$ cat src/rtl/mips_pkg.sv
// Shared definitions for the MIPS pipeline front end.
package mips_pkg;

    typedef enum logic [1:0] {
        StIdle,
        StFetch,
        StHold,
        StDiscard
    } fetch_state_e;

    localparam logic [31:0] PC_STEP          = 32'd4;
    localparam logic [31:0] NOP_INSTR        = 32'h0000_0000;
    localparam logic [31:0] RESET_PC_DEFAULT = 32'h0000_0000;

endpackage

$ cat src/rtl/next_pc_sel.sv
// Redirect decode: picks the branch or jump target and flags a redirect.
module next_pc_sel
    import mips_pkg::*;
(
    input  logic [31:0] pc4,
    input  logic        branch_taken,
    input  logic [31:0] branch_target,
    input  logic        jump,
    input  logic [25:0] jump_index,
    output logic        redirect,
    output logic [31:0] target
);

    always_comb begin
        redirect = branch_taken | jump;
        // Branch wins; both targets are forced onto a word boundary.
        if (branch_taken) begin
            target = branch_target & ~32'd3;
        end else begin
            target = (pc4 & 32'hF000_0000) | {4'b0000, jump_index, 2'b00};
        end
    end

endmodule

$ cat src/rtl/pc_fetch_unit.sv
// Instruction fetch front end: PC, req/ack fetch port and the IF/ID register.
module pc_fetch_unit
    import mips_pkg::*;
#(
    parameter logic [31:0] RESET_PC = RESET_PC_DEFAULT
) (
    input  logic        clk,
    input  logic        rst_n,
    input  logic        stall,
    input  logic        branch_taken,
    input  logic [31:0] branch_target,
    input  logic        jump,
    input  logic [25:0] jump_index,
    output logic        imem_req,
    output logic [31:0] imem_addr,
    input  logic        imem_ack,
    input  logic [31:0] imem_rdata,
    output logic [31:0] if_id_instr,
    output logic [31:0] if_id_pc4,
    output logic        if_id_valid
);

    fetch_state_e state_q, state_d;
    logic [31:0]  pc_q, pc_d;
    logic [31:0]  pend_pc_q, pend_pc_d;
    logic [31:0]  buf_instr_q, buf_instr_d;
    logic [31:0]  instr_q, instr_d;
    logic [31:0]  pc4_q, pc4_d;
    logic         valid_q, valid_d;

    logic         redirect;
    logic [31:0]  target;
    logic [31:0]  pc_plus4;

    next_pc_sel u_next_pc_sel (
        .pc4           (pc4_q),
        .branch_taken  (branch_taken),
        .branch_target (branch_target),
        .jump          (jump),
        .jump_index    (jump_index),
        .redirect      (redirect),
        .target        (target)
    );

    assign pc_plus4 = pc_q + PC_STEP;

    // Bus outputs come from registers only; a DISCARD keeps presenting the stale address.
    assign imem_req    = (state_q == StFetch) || (state_q == StDiscard);
    assign imem_addr   = pc_q;
    assign if_id_instr = instr_q;
    assign if_id_pc4   = pc4_q;
    assign if_id_valid = valid_q;

    always_comb begin
        state_d     = state_q;
        pc_d        = pc_q;
        pend_pc_d   = pend_pc_q;
        buf_instr_d = buf_instr_q;
        instr_d     = instr_q;
        pc4_d       = pc4_q;
        valid_d     = valid_q;

        unique case (state_q)
            StIdle: begin
                state_d = StFetch;
                if (redirect) begin
                    pc_d = target;
                end
            end
            StFetch: begin
                if (imem_ack) begin
                    if (redirect) begin
                        pc_d    = target;
                        valid_d = 1'b0;
                    end else if (stall) begin
                        buf_instr_d = imem_rdata;
                        state_d     = StHold;
                    end else begin
                        instr_d = imem_rdata;
                        pc4_d   = pc_plus4;
                        valid_d = 1'b1;
                        pc_d    = pc_plus4;
                    end
                end else if (redirect) begin
                    pend_pc_d = target;
                    valid_d   = 1'b0;
                    state_d   = StDiscard;
                end else if (!stall) begin
                    valid_d = 1'b0;
                end
            end
            StHold: begin
                if (redirect) begin
                    pc_d    = target;
                    valid_d = 1'b0;
                    state_d = StFetch;
                end else if (!stall) begin
                    instr_d = buf_instr_q;
                    pc4_d   = pc_plus4;
                    valid_d = 1'b1;
                    pc_d    = pc_plus4;
                    state_d = StFetch;
                end
            end
            StDiscard: begin
                // Newest redirect wins, even one arriving with the stale ack.
                if (redirect) begin
                    pend_pc_d = target;
                end
                if (imem_ack) begin
                    pc_d    = pend_pc_d;
                    state_d = StFetch;
                end
            end
            default: begin
                state_d = StIdle;
            end
        endcase
    end

    always_ff @(posedge clk or negedge rst_n) begin
        if (!rst_n) begin
            state_q     <= StIdle;
            pc_q        <= RESET_PC;
            pend_pc_q   <= RESET_PC;
            buf_instr_q <= NOP_INSTR;
            instr_q     <= NOP_INSTR;
            pc4_q       <= 32'h0;
            valid_q     <= 1'b0;
        end else begin
            state_q     <= state_d;
            pc_q        <= pc_d;
            pend_pc_q   <= pend_pc_d;
            buf_instr_q <= buf_instr_d;
            instr_q     <= instr_d;
            pc4_q       <= pc4_d;
            valid_q     <= valid_d;
        end
    end

endmodule

$ cat config.mk
export PLATFORM = ihp-sg13g2
export DESIGN_NAME = pc_fetch_unit
export DESIGN_NICKNAME = d
export VERILOG_FILES = /design/src/rtl/mips_pkg.sv /design/src/rtl/next_pc_sel.sv /design/src/rtl/pc_fetch_unit.sv
export SDC_FILE = /design/constraint.sdc
export NUM_CORES = 1
export LEC_CHECK = 0
export ABC_CLOCK_PERIOD_IN_PS = 1800
export BUFFER_PORTS_ARGS = -buffer_cell sg13g2_buf_1
export CAP_MARGIN = 10
export CORE_UTILIZATION = 55
export DETAILED_ROUTE_END_ITERATION = 7
export HOLD_SLACK_MARGIN = 0.1
export PLACE_DENSITY_LB_ADDON = 0.05
export REMOVE_ABC_BUFFERS = 1
export SYNTH_ARGS = -nofsm -noshare
export SYNTH_HDL_FRONTEND = slang
export SYNTH_HIERARCHICAL = 1
export SYNTH_SLANG_ARGS = --single-unit
$ cat constraint.sdc
create_clock -name clk -period 1.8 [get_ports clk]
set_input_delay 0.18 -clock clk [delete_from_list [all_inputs] [get_ports clk]]
set_output_delay 0.18 -clock clk [all_outputs]
set_load 0.02 [all_outputs]
* Word level (Yosys, flattened, before mapping) *
Cells that the tools add are included.

word-level totals
  memory bits (read-only) = 0
  register bits = 163
  memories kept = 0
  bits of input ports = 96
  RAM bits = 0
  bits in latches = 0
  logic and storage cells = 72

cells by class
  div/mod/pow operators = 0
  shifts and indexed selects = 0
  multipliers = 0
  magnitude comparators = 0
  add/subtract/negate cells = 1
  bitwise gates (word level) = 3
  eq/ne operators = 16
  mux-type cells = 34
  reduce and logical (&&, ||, !) cells = 11

operators by type and width
  operator                                             count
  2-to-1 mux 32 bit                                    16
  one-hot mux 32 bit (2 select lines)                  3
  one-hot mux 32 bit (4 select lines)                  1
  adder 32 x 3 -> 32 bit, second input constant        1
  OR 32 x 28 -> 32 bit                                 1
  != test 2 bit, second input constant                 8
  2-to-1 mux 2 bit                                     7
  != test 3 bit, second input constant                 4
  one-hot mux 2 bit (4 select lines)                   1
  AND reduction 2 bit                                  3
  AND reduction 6 bit                                  1
  2-to-1 mux 1 bit                                     5
  AND reduction 5 bit                                  1
  equality test 2 bit, second input constant           2
  != test 4 bit, second input constant                 1
  AND reduction 4 bit                                  1
  nonzero test 2 bit                                   2
  AND reduction 3 bit                                  1
  equality test 2 x 1 -> 1 bit, second input constant  1
  logical NOT 2 bit                                    1
  one-hot mux 1 bit (2 select lines)                   1
  logical OR 1 bit                                     1
  inverter 1 bit                                       1
  OR 1 bit                                             1

* Depth between registers and ports, before layout *
Gate-level depths: netlist of the first run.

  depth in word-level cells = 5
  depth in mapped cells = 13
  gate-level depth less buffers = 6

* Hierarchy *
Netlist of the first run, hierarchy kept.

by module, submodules not included
  module         cells an instance  area each (um2)  times used
  pc_fetch_unit  778                15201.6          1
  next_pc_sel    38                 758.4            1

* Least setup slack after synthesis of the first run *
No wires, ideal clock.

  kind = input to register
  start = in branch_taken
  end = reg instr_q[0] (netlist: if_id_instr[0])
  arrival time = 1.305 ns
  stages on the path = 11
  setup time = 0.122 ns
  path buffers = 7
  slack = 0.373 ns
  path through = buf_16 buf_16 or2_1 buf_2 or2_1 buf_1 a21oi_1 buf_2 buf_4 buf_2 mux2_1

between the ends
  word-level cells in the longest chain between the ends = 3

RTL lines
  element                          RTL line              source
  start: declaration               pc_fetch_unit.sv:10   input logic branch_taken,
  OR 1 bit *                       next_pc_sel.sv:15     redirect = branch_taken | jump;
  named net redirect               pc_fetch_unit.sv:31   logic redirect;
  != test 2 bit (no line)          n/a
  AND reduction 6 bit (no line) *  n/a
  end signal: assignment           pc_fetch_unit.sv:135  instr_q <= instr_d;
  end: declaration                 pc_fetch_unit.sv:27   logic [31:0] instr_q, instr_d;

Mark *: on every way through the listed nets, which the timed path passes. The rest lies on a longest branch.
A chain may end at the register's enable or synchronous reset.

* Worst setup path in the final report of the first run *
  start = reg pc_q[8] (netlist: imem_addr[8])
  end = reg pc4_q[27] (netlist: if_id_pc4[27])

between the ends
  word-level cells in the longest chain between the ends = 5

RTL lines
  element                                RTL line                                  source
  start: declaration                     pc_fetch_unit.sv:24                       logic [31:0] pc_q, pc_d;
  start signal: assignment               pc_fetch_unit.sv:132                      pc_q <= pc_d;
  adder 32 x 3 -> 32 bit *               pc_fetch_unit.sv:45                       assign pc_plus4 = pc_q + PC_STEP;
  2-to-1 mux 32 bit *                    pc_fetch_unit.sv:75, pc_fetch_unit.sv:97
  2-to-1 mux 32 bit *                    pc_fetch_unit.sv:93                       if (redirect) begin
  2-to-1 mux 32 bit                      pc_fetch_unit.sv:71                       if (imem_ack) begin
  one-hot mux 32 bit (2 select lines) *  pc_fetch_unit.sv:63                       unique case (state_q)
  end signal: assignment                 pc_fetch_unit.sv:136                      pc4_q <= pc4_d;
  end: declaration                       pc_fetch_unit.sv:28                       logic [31:0] pc4_q, pc4_d;

Every way passes the cells marked *; elsewhere a longest branch is shown, timed or not. The select of a mux whose other input is x is not followed.

==> Flow_metrics.wiki, run 1 <==
{| class="wikitable"
! Metric !! Value
|-
| Result of the run || finished with violations
|-
| Failing checks || fanout limit
|-
| IR drop worst, VDD || 14.0 mV
|-
| Average wire per standard cell || 30.6 µm
|-
| Final hold violation count || 0
|-
| Net count reported at finish || 1231
|-
| Count of final max-slew check failures || 0
|-
| Slew Limit Headroom || 0.822
|-
| WL Metal3 || 15700 µm
|-
| Fin crit period || 1630 ps
|-
| Maximum fanout along the worst path || 7
|-
| Number of failing setup endpoints in the final timing report || 0
|-
| Resize count post-CTS || 0
|-
| Area of the die || 42200 µm²
|-
| Flop and latch count out of synthesis || 163
|-
| Dpl hpwl || 26600 µm
|-
| Initial antenna violation count || 0
|-
| Aggregate routed wire length || 34700 µm
|-
| Area added between synthesis and finish || 22.7%
|-
| Total leakage power || 691 nW
|-
| Clock tree from TritonCTS || built
|-
| Die width || 205 µm
|-
| Global routing Metal3 resource utilization || 0.177
|-
| Metal2 Routed Length || 18400 µm
|-
| CTS root buffer || sg13g2_buf_8
|-
| Top achievable clock speed || 612 MHz
|-
| Startpoint kind of the worst setup timing path || register
|-
| Share of the yosys chip area belonging to registers || 0.500
|-
| Diodes inserted || 0
|-
| Number of max-fanout violations in the final report || 1
|-
| Fraction of Metal2 tracks used by global routing || 0.271
|-
| Synth top area cells || sg13g2_dfrbpq_1, sg13g2_mux2_1, sg13g2_o21ai_1, sg13g2_nand2_1, sg13g2_a22oi_1
|-
| Max cap viols || 0
|-
| Primary flip-flop cell chosen by synthesis mapping || sg13g2_dfrbpq_1
|-
| Cell area after synthesis || 16000 µm²
|-
| Actual transition at the worst max-transition pin || 446 ps
|-
| CP Data Required Time || 2040 ps
|-
| Wire length of the first global-routing pass || 54000 µm
|-
| Worst min-delay path class || in2reg
|-
| Kind of critical path || reg2reg
|-
| Clock transition at the register clock pins on the worst setup and hold paths after CTS || 30 ps
|-
| Top library cells by usage in the layout, fill and taps aside || sg13g2_buf_1, sg13g2_mux2_1, sg13g2_dfrbpq_1
|-
| Post-DR vias/cell || 6.32
|-
| Routability congestion estimate from global placement || 0.542
|-
| Aggregate global routing overflow || 0
|-
| Wire length on Metal4 || 706 µm
|-
| Max Clock Skew || 8.87 ps
|-
| GRT Metal4 Usage || 0.00158
|-
| Final Cycle Share || 0.907
|-
| Initial standard-cell utilization of the core || 0.565
|-
| Unrepaired setup endpoints after global routing || no
|-
| Number of tapcells || 0
|-
| Most used routing layer in global routing || Metal2
|-
| Quantity of I/O buffers inserted on ports || 191
|-
| Layout fillers || 1287
|-
| Count of buffers added by post-CTS timing repair for setup || 0
|-
| Pin count of the biggest net entering global routing || 17
|-
| Floorplan die height || 205 µm
|-
| Iteration count of the initial detailed-routing pass || 4
|-
| Synth warn || 4
|-
| CP endpoint kind || register
|-
| H-tree levels || 5
|-
| Most common cell after layout, fill and taps aside || sg13g2_buf_1
|-
| Number of core rows || 44
|-
| Distinct cell type count of the synthesized netlist || 37
|-
| Skew-Pair Late Insertion Delay || 370 ps
|-
| Number of clock buffers inserted by TritonCTS || 49
|-
| Total chip power || 12.3 mW
|-
| Vias after detailed routing || 7176
|-
| Design area || 19600 µm²
|-
| Gr usage total || 0.110
|-
| Top-level I/O count || 194
|-
| Number of sinks on the clock net || 163
|-
| Share of cells above drive strength 1 || 0.0731
|-
| Buffer levels on the longest clock path || 3
|-
| Antenna-violating nets left || 0
|-
| Core Region || 28300 µm²
|-
| Via count of the first global-routing pass || 7715
|-
| Data arrival time of the critical path || 1870 ps
|-
| Cell Pwr Density || 631 nW/µm²
|-
| Cell area after placement || 17400 µm²
|-
| # hold bufs at CTS || 35
|-
| DRC violation count after routing || 0
|-
| Initial DRC count || 371
|-
| Cells after Synth || 816
|-
| Most area-hungry cell type in the Yosys netlist || sg13g2_dfrbpq_1
|-
| Syn_area_per_cell || 19.6 µm²
|-
| Post-synth top area share || 0.500
|}
==> sequential cells by signal, summed over array words and instances (netlist names) <==
register and count:
buf_instr_q 32, if_id_instr 32, if_id_pc4 32, imem_addr 32, pend_pc_q 32, state_q 2, if_id_valid 1
==> worst paths after layout <==
| path | startpoint | endpoint | slack [ps] | cells after the start |
|---|---|---|---|---|
| worst max register to register | imem_addr[8]$_DFFE_PN0P_ | if_id_pc4[27]$_DFFE_PN0P_ | 170 | 6 |
| worst min register to register | if_id_pc4[26]$_DFFE_PN0P_ | if_id_pc4[26]$_DFFE_PN0P_ | 280 | 2 |
| worst max-delay path | imem_addr[8]$_DFFE_PN0P_ | if_id_pc4[27]$_DFFE_PN0P_ | 170 | 6 |
| min in group asynchronous | rst_n | pend_pc_q[30]$_DFFE_PN0P_ | 310 | 2 |
| max in group asynchronous | rst_n | if_id_instr[24]$_DFFE_PN0P_ | 980 | 4 |
| worst min-delay path | jump_index[3] | pend_pc_q[5]$_DFFE_PN0P_ | 120 | 3 |
==> synth_stat cells (6+ instances only) <==
library cell and n:
sg13g2_mux2_1 183, sg13g2_dfrbpq_1 163, sg13g2_nand2_1 65, sg13g2_o21ai_1 54, sg13g2_buf_1 37, sg13g2_buf_2 34, sg13g2_a22oi_1 33, sg13g2_inv_1 29
sg13g2_nand3_1 25, sg13g2_a21oi_1 21, sg13g2_nor2_1 20, sg13g2_nand2b_1 19, sg13g2_nand4_1 18, sg13g2_a221oi_1 15, sg13g2_xor2_1 15, sg13g2_xnor2_1 12
sg13g2_nor3_1 10, sg13g2_and2_1 8, sg13g2_a21o_1 6, sg13g2_or3_1 6
==> power by group <==
group / internal, mW / switching (mW)
Clock: 2.64 / 1.21
Sequential: 6.09 / 0.380
Combinational: 0.900 / 1.13
Total: 9.63 / 2.72
==> cells by family after synthesis <==
group,synth area share
compound gates,0.0835
xor+xnor,0.0246
buf+inv,0.0679
flops,0.500
mux,0.209
other cells,0.000455
simple gates,0.114
==> layer usage <==
metal | part of all wire | vias up
Metal4 | 0.020 | 0
Metal5 | 0 | -
Metal3 | 0.45 | 124
Metal1 | - | 3660
Metal2 | 0.53 | 3392
==> metrics by stage <==
stage          TNS [ps]  setup slack (ps)  hold slack, ps  std cells   util
6_report              0               167             118       1136  0.693
5_1_grt               0              40.2             106       1136  0.693
4_1_cts               0               184             101       1133  0.691
3_5_place_dp          0               127             274       1046  0.617
3_3_place_gp          0               179             272       1046  0.617
2_1_floorplan   -119950             -1680             262        733      -
==> final cells by class <==
cell class | count | area [µm²] | area share
clock buffers | 49 | 1500 | 0.0768
clock inverters | 3 | 16.3 | 0.000834
inverters | 29 | 158 | 0.00806
multi-input cells | 539 | 6890 | 0.352
flip-flops and latches | 163 | 7990 | 0.408
tie cells | 2 | 14.5 | 0.000741
repair buffers | 351 | 3010 | 0.154
==> worst max-delay path, stage by stage, from the launching register on <==
cell             delay [ps]
sg13g2_dfrbpq_1         240
sg13g2_nand4_1          230
sg13g2_buf_1            210
sg13g2_nor4_2           280
sg13g2_nand4_1          270
sg13g2_xor2_1           160
sg13g2_o21ai_1          100
No activity file was read; power rests on OpenSTA's default activity.
==> run 2: changes to the inputs <==
- SETUP_SLACK_MARGIN: default -> 0.4
==> run 2 against run 1 <==
  * The flow still finishes with violations (fanout limit)
  * Sequential cell count unchanged
  * First-iteration DRC count up 3.0%
  * Global-route usage up 0.10 points
  * Power up 0.51%
  * Non-clock buffer count up 33
  * Largest cell class unchanged
  * Routed wire length up 1.7%
  * Sequential power about the same
  * Clock skew about the same
==> Flow_metrics.wiki, run 2 (synthesis results as in run 1) <==
{| class="wikitable"
! Metric !! Value
|-
| Switching power || 2.74 mW (+0.65%)
|-
| Aggregate routed wire length || 35300 µm (+1.7%)
|-
| Sw frac || 0.220 (+0.000310)
|-
| Number of core rows || 44 (unchanged)
|-
| Diodes inserted || 0 (unchanged)
|-
| Highest metal used || Metal5
|-
| WL Metal3 || 15900 µm (+1.4%)
|-
| Sequential fraction of design power || 0.521 (-0.003)
|-
| Metal2 Routed Length || 18400 µm (+0.15%)
|-
| CP Data Required Time || 2050 ps (about the same)
|-
| Area of the die || 42200 µm² (unchanged)
|-
| Worst min-delay path class || in2reg
|-
| Startpoint kind of the worst setup timing path || register
|-
| Antenna-violating nets left || 0 (unchanged)
|-
| Design area || 20000 µm² (+2.2%)
|-
| Skew-Pair Late Insertion Delay || 370 ps (about the same)
|-
| Max Clock Skew || 9.20 ps (+0.328 ps)
|-
| Number of sinks on the clock net || 163 (unchanged)
|-
| Cell area after placement || 17400 µm² (unchanged)
|-
| Worst hold margin || 115 ps (-2.40 ps)
|-
| Total leakage power || 672 nW (-2.8%)
|-
| Buffer levels on the longest clock path || 3 (unchanged)
|-
| Worst Setup Slack, final || 396 ps (+229 ps)
|-
| CP endpoint kind || register
|-
| Slew Limit Headroom || 0.893 (+0.0710)
|-
| Portion of total power attributed to combinational logic || 0.168 (+0.004)
|-
| Core Region || 28300 µm² (unchanged)
|-
| Number of max-fanout violations in the final report || 1 (unchanged)
|-
| Maximum fanout along the worst path || 7 (unchanged)
|-
| Ordered list of cells on the worst path || nand4_1 > buf_2 > nor4_2 > buf_4 > buf_1 > buf_8 > nand3_1 > or3_1 > nand3_1
|-
| Clock power frac || 0.311 (about the same)
|-
| Clock transition at the register clock pins on the worst setup and hold paths after CTS || 30 ps (about the same)
|-
| Vias after detailed routing || 7359 (+2.6%)
|-
| CTS root buffer || sg13g2_buf_8
|-
| Routability congestion estimate from global placement || 0.542 (unchanged)
|-
| Unrepaired setup endpoints after global routing || yes
|-
| Pin count of the biggest net entering global routing || 17 (unchanged)
|-
| Kind of critical path || reg2reg
|-
| Number of standard cells in the final layout excluding fillers || 1169 (+2.9%)
|-
| Layout fillers || 1266 (-1.6%)
|-
| Area added between synthesis and finish || 25.4%
|-
| Register-to-register path setup slack || 400 ps (+230 ps)
|-
| Failing checks || fanout limit
|-
| Top achievable clock speed || 712 MHz (+16%)
|-
| Dpl hpwl || 26600 µm (unchanged)
|-
| Result of the run || finished with violations
|-
| Initial antenna violation count || 0 (unchanged)
|-
| Total chip power || 12.4 mW (+0.51%)
|-
| Initial standard-cell utilization of the core || 0.565 (unchanged)
|-
| DP Cell Count || 1046 (unchanged)
|-
| Number of failing setup endpoints in the final timing report || 0 (unchanged)
|-
| Top-level I/O count || 194 (unchanged)
|-
| Number of clock buffers inserted by TritonCTS || 49 (unchanged)
|-
| Initial DRC count || 382 (+3.0%)
|-
| Post-DR vias/cell || 6.30 (-0.34%)
|-
| DRC violation count after routing || 0 (unchanged)
|-
| Final core area utilization || 0.708 (+0.0153)
|-
| Worst Setup Slack post-DPL || 127 ps (unchanged)
|-
| Iteration count of the initial detailed-routing pass || 4 (unchanged)
|-
| Net count reported at finish || 1264 (+2.7%)
|-
| Maximum cell stage delay along the critical path || 200 ps (-80 ps)
|-
| Top library cells by usage in the layout, fill and taps aside || sg13g2_buf_1, sg13g2_mux2_1, sg13g2_dfrbpq_1
|-
| Data arrival time of the critical path || 1650 ps (-220 ps)
|-
| Aggregate global routing overflow || 0 (unchanged)
|-
| Sum of buffers and inverters on the critical path || 4 (+3)
|-
| Final hold violation count || 0 (unchanged)
|-
| Critical path's most frequent cell || sg13g2_nand3_1
|-
| Quantity of I/O buffers inserted on ports || 191 (unchanged)
|-
| IR drop worst, VDD || 16.6 mV (+18%)
|-
| Cell Pwr Density || 620 nW/µm² (-1.7%)
|-
| Wire length of the first global-routing pass || 54500 µm (+0.89%)
|-
| Wire length on Metal4 || 1040 µm (+47%)
|-
| Die width || 205 µm (unchanged)
|-
| H-tree levels || 5 (unchanged)
|-
| Slowest CP cell || sg13g2_dfrbpq_2
|-
| Gr usage total || 0.111 (+0.000996)
|-
| Via count of the first global-routing pass || 7777 (+0.80%)
|-
| Floorplan die height || 205 µm (unchanged)
|-
| Critical path's top delay family || simple AND/OR/NAND/NOR gates
|-
| Average wire per standard cell || 30.2 µm (-1.2%)
|-
| Count of final max-slew check failures || 0 (unchanged)
|-
| Most common cell after layout, fill and taps aside || sg13g2_buf_1
|-
| Final Cycle Share || 0.780 (-0.127)
|-
| Summed negative setup slack over all endpoints || 0 ps (unchanged)
|-
| Share of cells above drive strength 1 || 0.109 (+0.0356)
|-
| Max cap viols || 0 (unchanged)
|-
| Actual transition at the worst max-transition pin || 268 ps (-178 ps)
|-
| Cell Int Power || 9.67 mW (+0.47%)
|-
| Fin crit period || 1400 ps (-229 ps)
|-
| Clock tree from TritonCTS || built
|-
| Number of tapcells || 0 (unchanged)
|}
==> run 2: final timing paths <==
| kind | to | start | depth (start not counted) |
|---|---|---|---|
| setup reg to reg | if_id_pc4[22]$_DFFE_PN0P_ | imem_addr[11]$_DFFE_PN0P_ | 9 |
| max in group asynchronous | if_id_instr[24]$_DFFE_PN0P_ | rst_n | 4 |
| hold reg to reg | if_id_pc4[26]$_DFFE_PN0P_ | if_id_pc4[26]$_DFFE_PN0P_ | 2 |
| min in group asynchronous | pend_pc_q[30]$_DFFE_PN0P_ | rst_n | 2 |
| hold / removal | pend_pc_q[28]$_DFFE_PN0P_ | branch_target[28] | 3 |
| setup / recovery | if_id_pc4[22]$_DFFE_PN0P_ | imem_addr[11]$_DFFE_PN0P_ | 9 |
==> run 2: power by group through the flow <==
stage | Clock (mW) | Combinational (mW) | Sequential, mW
2_1_floorplan | 0 | 0.862 | 6.77
3_3_place_gp | 0 | 1.94 | 6.46
3_5_place_dp | 0 | 1.98 | 6.50
4_1_cts | 3.88 | 2.06 | 6.47
5_1_grt | 4.06 | 2.27 | 6.54
6_report | 3.85 | 2.09 | 6.47
==> run 2: tightest hold or removal path: stages <==
cell and delay, ps:
sg13g2_buf_1 50, sg13g2_mux2_1 100, sg13g2_mux2_1 90
==> run 2: what timing repair did <==
item	4_1_cts	5_1_grt
gates resized for setup	26	21
hold endpoints to repair	54	1
endpoints found under the setup margin	107	86
hold buffers	35	2
setup buffers	11	23
pin swaps	10	10
==> run 2: metal layers <==
layer / track usage / vias up
Metal5: 0 / -
Metal2: 0.274 / 3456
Metal1: - / 3730
Metal4: 0.00158 / 2
Metal3: 0.179 / 171
==> run 2: cell type report <==
cell class / instances / area [µm²] / area share
Clock buffer: 49 / 1500 / 0.0752
Multi-Input combinational cell: 539 / 6910 / 0.346
Timing Repair Buffer: 384 / 3400 / 0.170
Sequential cell: 163 / 8010 / 0.400
Tie cell: 2 / 14.5 / 0.000725
Clock inverter: 3 / 16.3 / 0.000816
Inverter: 29 / 158 / 0.00789
==> run 3: changes to the inputs <==
- ABC_AREA: default -> 1
- ABC_CLOCK_PERIOD_IN_PS: 1800 -> 1300
- clock period: 1.8 -> 1.3 ns (I/O delays scaled with it)
==> run 3 against run 2 <==
  * The run ends with fanout limit, setup timing unresolved
  * Clock skew increased by 16 ps
  * Via count up 62%
  * Register-to-register slack got worse by 1500 ps
  * Sequential share of layout area is 10 points lower
  * Count of clock-buffer cells in the layout unchanged
  * Synthesized cell count up 29%
  * Synthesized area is 0.58% lower
  * Hold slack improved by 15 ps
  * Highest routed layer unchanged
==> Flow_metrics.wiki, run 3 <==
{| class="wikitable"
! Metric !! Value
|-
| Startpoint of the worst register-to-register path || imem_addr[3]$_DFFE_PN0P_
|-
| Total leakage power || 493 nW (-27%)
|-
| Top-level I/O count || 194 (unchanged)
|-
| Data arrival time of the critical path || 2610 ps (+960 ps)
|-
| H-tree levels || 5 (unchanged)
|-
| Startpoint kind of the worst setup timing path || register
|-
| Max cap viols || 0 (unchanged)
|-
| Aggregate routed wire length || 63500 µm (+80%)
|-
| Final core area utilization || 0.950 (+0.242)
|-
| Kind of critical path || reg2reg
|-
| Cell Pwr Density || 1020 nW/µm² (+65%)
|-
| Startpoint of the lowest-slack hold path || jump_index[12]
|-
| Diodes inserted || 0 (unchanged)
|-
| Wire length of the first global-routing pass || 67600 µm (+24%)
|-
| Core Region || 28200 µm² (-0.28%)
|-
| Worst Setup Slack post-DPL || -565 ps (-692 ps)
|-
| Post-synth top area share || 0.503 (+0.00292)
|-
| Net count reported at finish || 1788 (+41%)
|-
| Top achievable clock speed || 421 MHz (-41%)
|-
| Actual transition at the worst max-transition pin || 310 ps (+42.4 ps)
|-
| Share of cells above drive strength 1 || 0.346 (+0.237)
|-
| Primary flip-flop cell chosen by synthesis mapping || sg13g2_dfrbpq_1
|-
| Failing checks || fanout limit, setup timing
|-
| Number of sinks on the clock net || 163 (unchanged)
|-
| Maximum fanout along the worst path || 5 (-2)
|-
| Via count of the first global-routing pass || 9532 (+23%)
|-
| Antenna-violating nets left || 0 (unchanged)
|-
| Number of failing setup endpoints in the final timing report || 93 (+93)
|-
| Worst min-delay path class || in2reg
|-
| CP Data Required Time || 1530 ps (-520 ps)
|-
| Most frequent cell after synthesis || sg13g2_nand2_1
|-
| Cell area after placement || 19400 µm² (+11%)
|-
| Register-to-register path setup slack || -1080 ps (-1470 ps)
|-
| Total chip power || 27.3 mW (+120%)
|-
| Number of cells on the worst hold path || 5 (+2)
|-
| CP endpoint kind || register
|-
| Number of clock buffers inserted by TritonCTS || 49 (unchanged)
|-
| Worst Setup Slack, final || -1080 ps (-1470 ps)
|-
| Syn_area_per_cell || 15.0 µm² (-23%)
|-
| Buffer levels on the longest clock path || 3 (unchanged)
|-
| Skew-Pair Late Insertion Delay || 390 ps (+20 ps)
|-
| Fin crit period || 2380 ps (+971 ps)
|-
| Synth warn || 4 (unchanged)
|-
| Routability congestion estimate from global placement || 0.522 (-3.6%)
|-
| Initial standard-cell utilization of the core || 0.563 (-0.00168)
|-
| Clock tree from TritonCTS || built
|-
| Most common cell after layout, fill and taps aside || sg13g2_buf_1
|-
| Area added between synthesis and finish || 68.7%
|-
| Aggregate global routing overflow || 0 (unchanged)
|-
| Quantity of I/O buffers inserted on ports || 191 (unchanged)
|-
| Destination of the worst hold path || imem_addr[14]$_DFFE_PN0P_
|-
| Average wire per standard cell || 37.5 µm (+24%)
|-
| Distinct cell type count of the synthesized netlist || 31 (-16%)
|-
| Post-synth top cells || sg13g2_nand2_1, sg13g2_dfrbpq_1, sg13g2_o21ai_1
|-
| Initial DRC count || 1406 (+270%)
|-
| Die width || 205 µm (-0.24%)
|-
| Max Clock Skew || 25.3 ps (+16.1 ps)
|-
| Number of tapcells || 0 (unchanged)
|-
| Iteration count of the initial detailed-routing pass || 5 (+1)
|-
| Dpl hpwl || 27800 µm (+4.7%)
|-
| Cell area after synthesis || 15900 µm² (-0.58%)
|-
| Area of the die || 42000 µm² (-0.48%)
|-
| Result of the run || finished with violations
|-
| Initial antenna violation count || 0 (unchanged)
|-
| Design area || 26800 µm² (+34%)
|-
| Top library cells by usage in the layout, fill and taps aside || sg13g2_buf_1, sg13g2_o21ai_1, sg13g2_nand2_1
|-
| Post-DR vias/cell || 7.04 (+12%)
|-
| Unrepaired setup endpoints after global routing || yes
|-
| Synth top area cells || sg13g2_dfrbpq_1, sg13g2_o21ai_1, sg13g2_nand2_1, sg13g2_a21oi_1, sg13g2_nand2_2
|-
| Floorplan die height || 205 µm (-0.24%)
|-
| Count of final max-slew check failures || 0 (unchanged)
|-
| Final hold violation count || 0 (unchanged)
|-
| Number of core rows || 44 (unchanged)
|-
| Flop and latch count out of synthesis || 163 (unchanged)
|-
| Share of the yosys chip area belonging to registers || 0.503 (+0.00292)
|-
| Slew Limit Headroom || 0.876 (-0.0169)
|-
| Vias after detailed routing || 11900 (+62%)
|-
| Cells after Synth || 1056 (+29%)
|-
| Pin count of the biggest net entering global routing || 17 (unchanged)
|-
| Gr usage total || 0.140 (+0.0286)
|-
| Most area-hungry cell type in the Yosys netlist || sg13g2_dfrbpq_1
|-
| Number of max-fanout violations in the final report || 1 (unchanged)
|-
| Final Cycle Share || 1.83 (+1.05)
|-
| Depth of the worst register-to-register path || 14 (+5)
|-
| DRC violation count after routing || 0 (unchanged)
|-
| Clock transition at the register clock pins on the worst setup and hold paths after CTS || 30 ps (about the same)
|-
| CTS root buffer || sg13g2_buf_8
|-
| Endpoint of the lowest-slack register-to-register path || imem_addr[26]$_DFFE_PN0P_
|-
| IR drop worst, VDD || 16.2 mV (-2.7%)
|}
-- run 3: worst max-delay path: stages, from the launching register on --
cell,delay (ps)
sg13g2_dfrbpq_2,190
sg13g2_nand2_2,70
sg13g2_nor3_2,120
sg13g2_nand4_1,200
sg13g2_nor3_2,250
sg13g2_nand3_1,200
sg13g2_nor3_2,150
sg13g2_nand3_1,200
sg13g2_nor3_2,210
sg13g2_buf_1,120
sg13g2_buf_1,90
sg13g2_xnor2_1,110
sg13g2_o21ai_1,120
sg13g2_nand2_1,90
sg13g2_a22oi_1,100
-- run 3: power by group --
part | internal (mW) | total (mW) | switching (mW)
clock | 3.66 | 5.63 | 1.96
sequential | 9.99 | 11.2 | 1.21
combinational | 4.93 | 10.5 | 5.56
total | 18.6 | 27.3 | 8.74
-- run 3: through the flow --
stage	setup TNS, ps	hold WS (ps)	instances
2_1_floorplan	-409400	227	985
3_3_place_gp	-10860	275	1470
3_5_place_dp	-12950	278	1471
4_1_cts	-14540	100	1648
5_1_grt	-40660	95.7	1693
6_report	-31410	131	1693
-- run 3: cell type report --
cell class,count,area [µm²]
repair buffers,656,9390
fillers,459,1410
clock inverters,3,16.3
clock buffers,49,1500
inverters,117,733
tie cells,2,14.5
flip-flops and latches,163,8040
multi-input cells,703,7070
-- run 3: how the worst max path moves through the flow --
| stage | startpoint | endpoint | cells after the start |
|---|---|---|---|
| after CTS | imem_addr[3]$_DFFE_PN0P_ | imem_addr[28]$_DFFE_PN0P_ | 14 |
| after floorplan | state_q[0]$_DFFE_PN0P_ | if_id_pc4[2]$_DFFE_PN0P_ | 7 |
| after global routing | imem_addr[3]$_DFFE_PN0P_ | imem_addr[26]$_DFFE_PN0P_ | 14 |
| final | imem_addr[3]$_DFFE_PN0P_ | imem_addr[26]$_DFFE_PN0P_ | 14 |
| after global placement | imem_addr[3]$_DFFE_PN0P_ | imem_addr[28]$_DFFE_PN0P_ | 14 |
| after detailed placement | imem_addr[3]$_DFFE_PN0P_ | imem_addr[28]$_DFFE_PN0P_ | 14 |
-- run 3: metal layers --
layer / up-vias / track usage / wire length [µm]
Metal5: - / 0 / 358
Metal4: 63 / 0.00509 / 11300
Metal3: 1270 / 0.196 / 22200
Metal2: 5700 / 0.378 / 29600
Metal1: 4887 / - / -
-- run 3: timing repair --
item                       CTS  global route
setup endpoints to repair  183           220
pin swaps                   31            36
hold endpoints to repair    75             1
resized for setup          291           278
hold buffers                53             2
cloned                       0             0
setup buffers               72            43
-- run 3: kinds of logic after synthesis --
group	share of synthesized area
xor+xnor	0.0165
buf+inv	0.0957
compound gates	0.184
simple gates	0.196
mux	0.00457
other cells	0.000457
flops	0.503
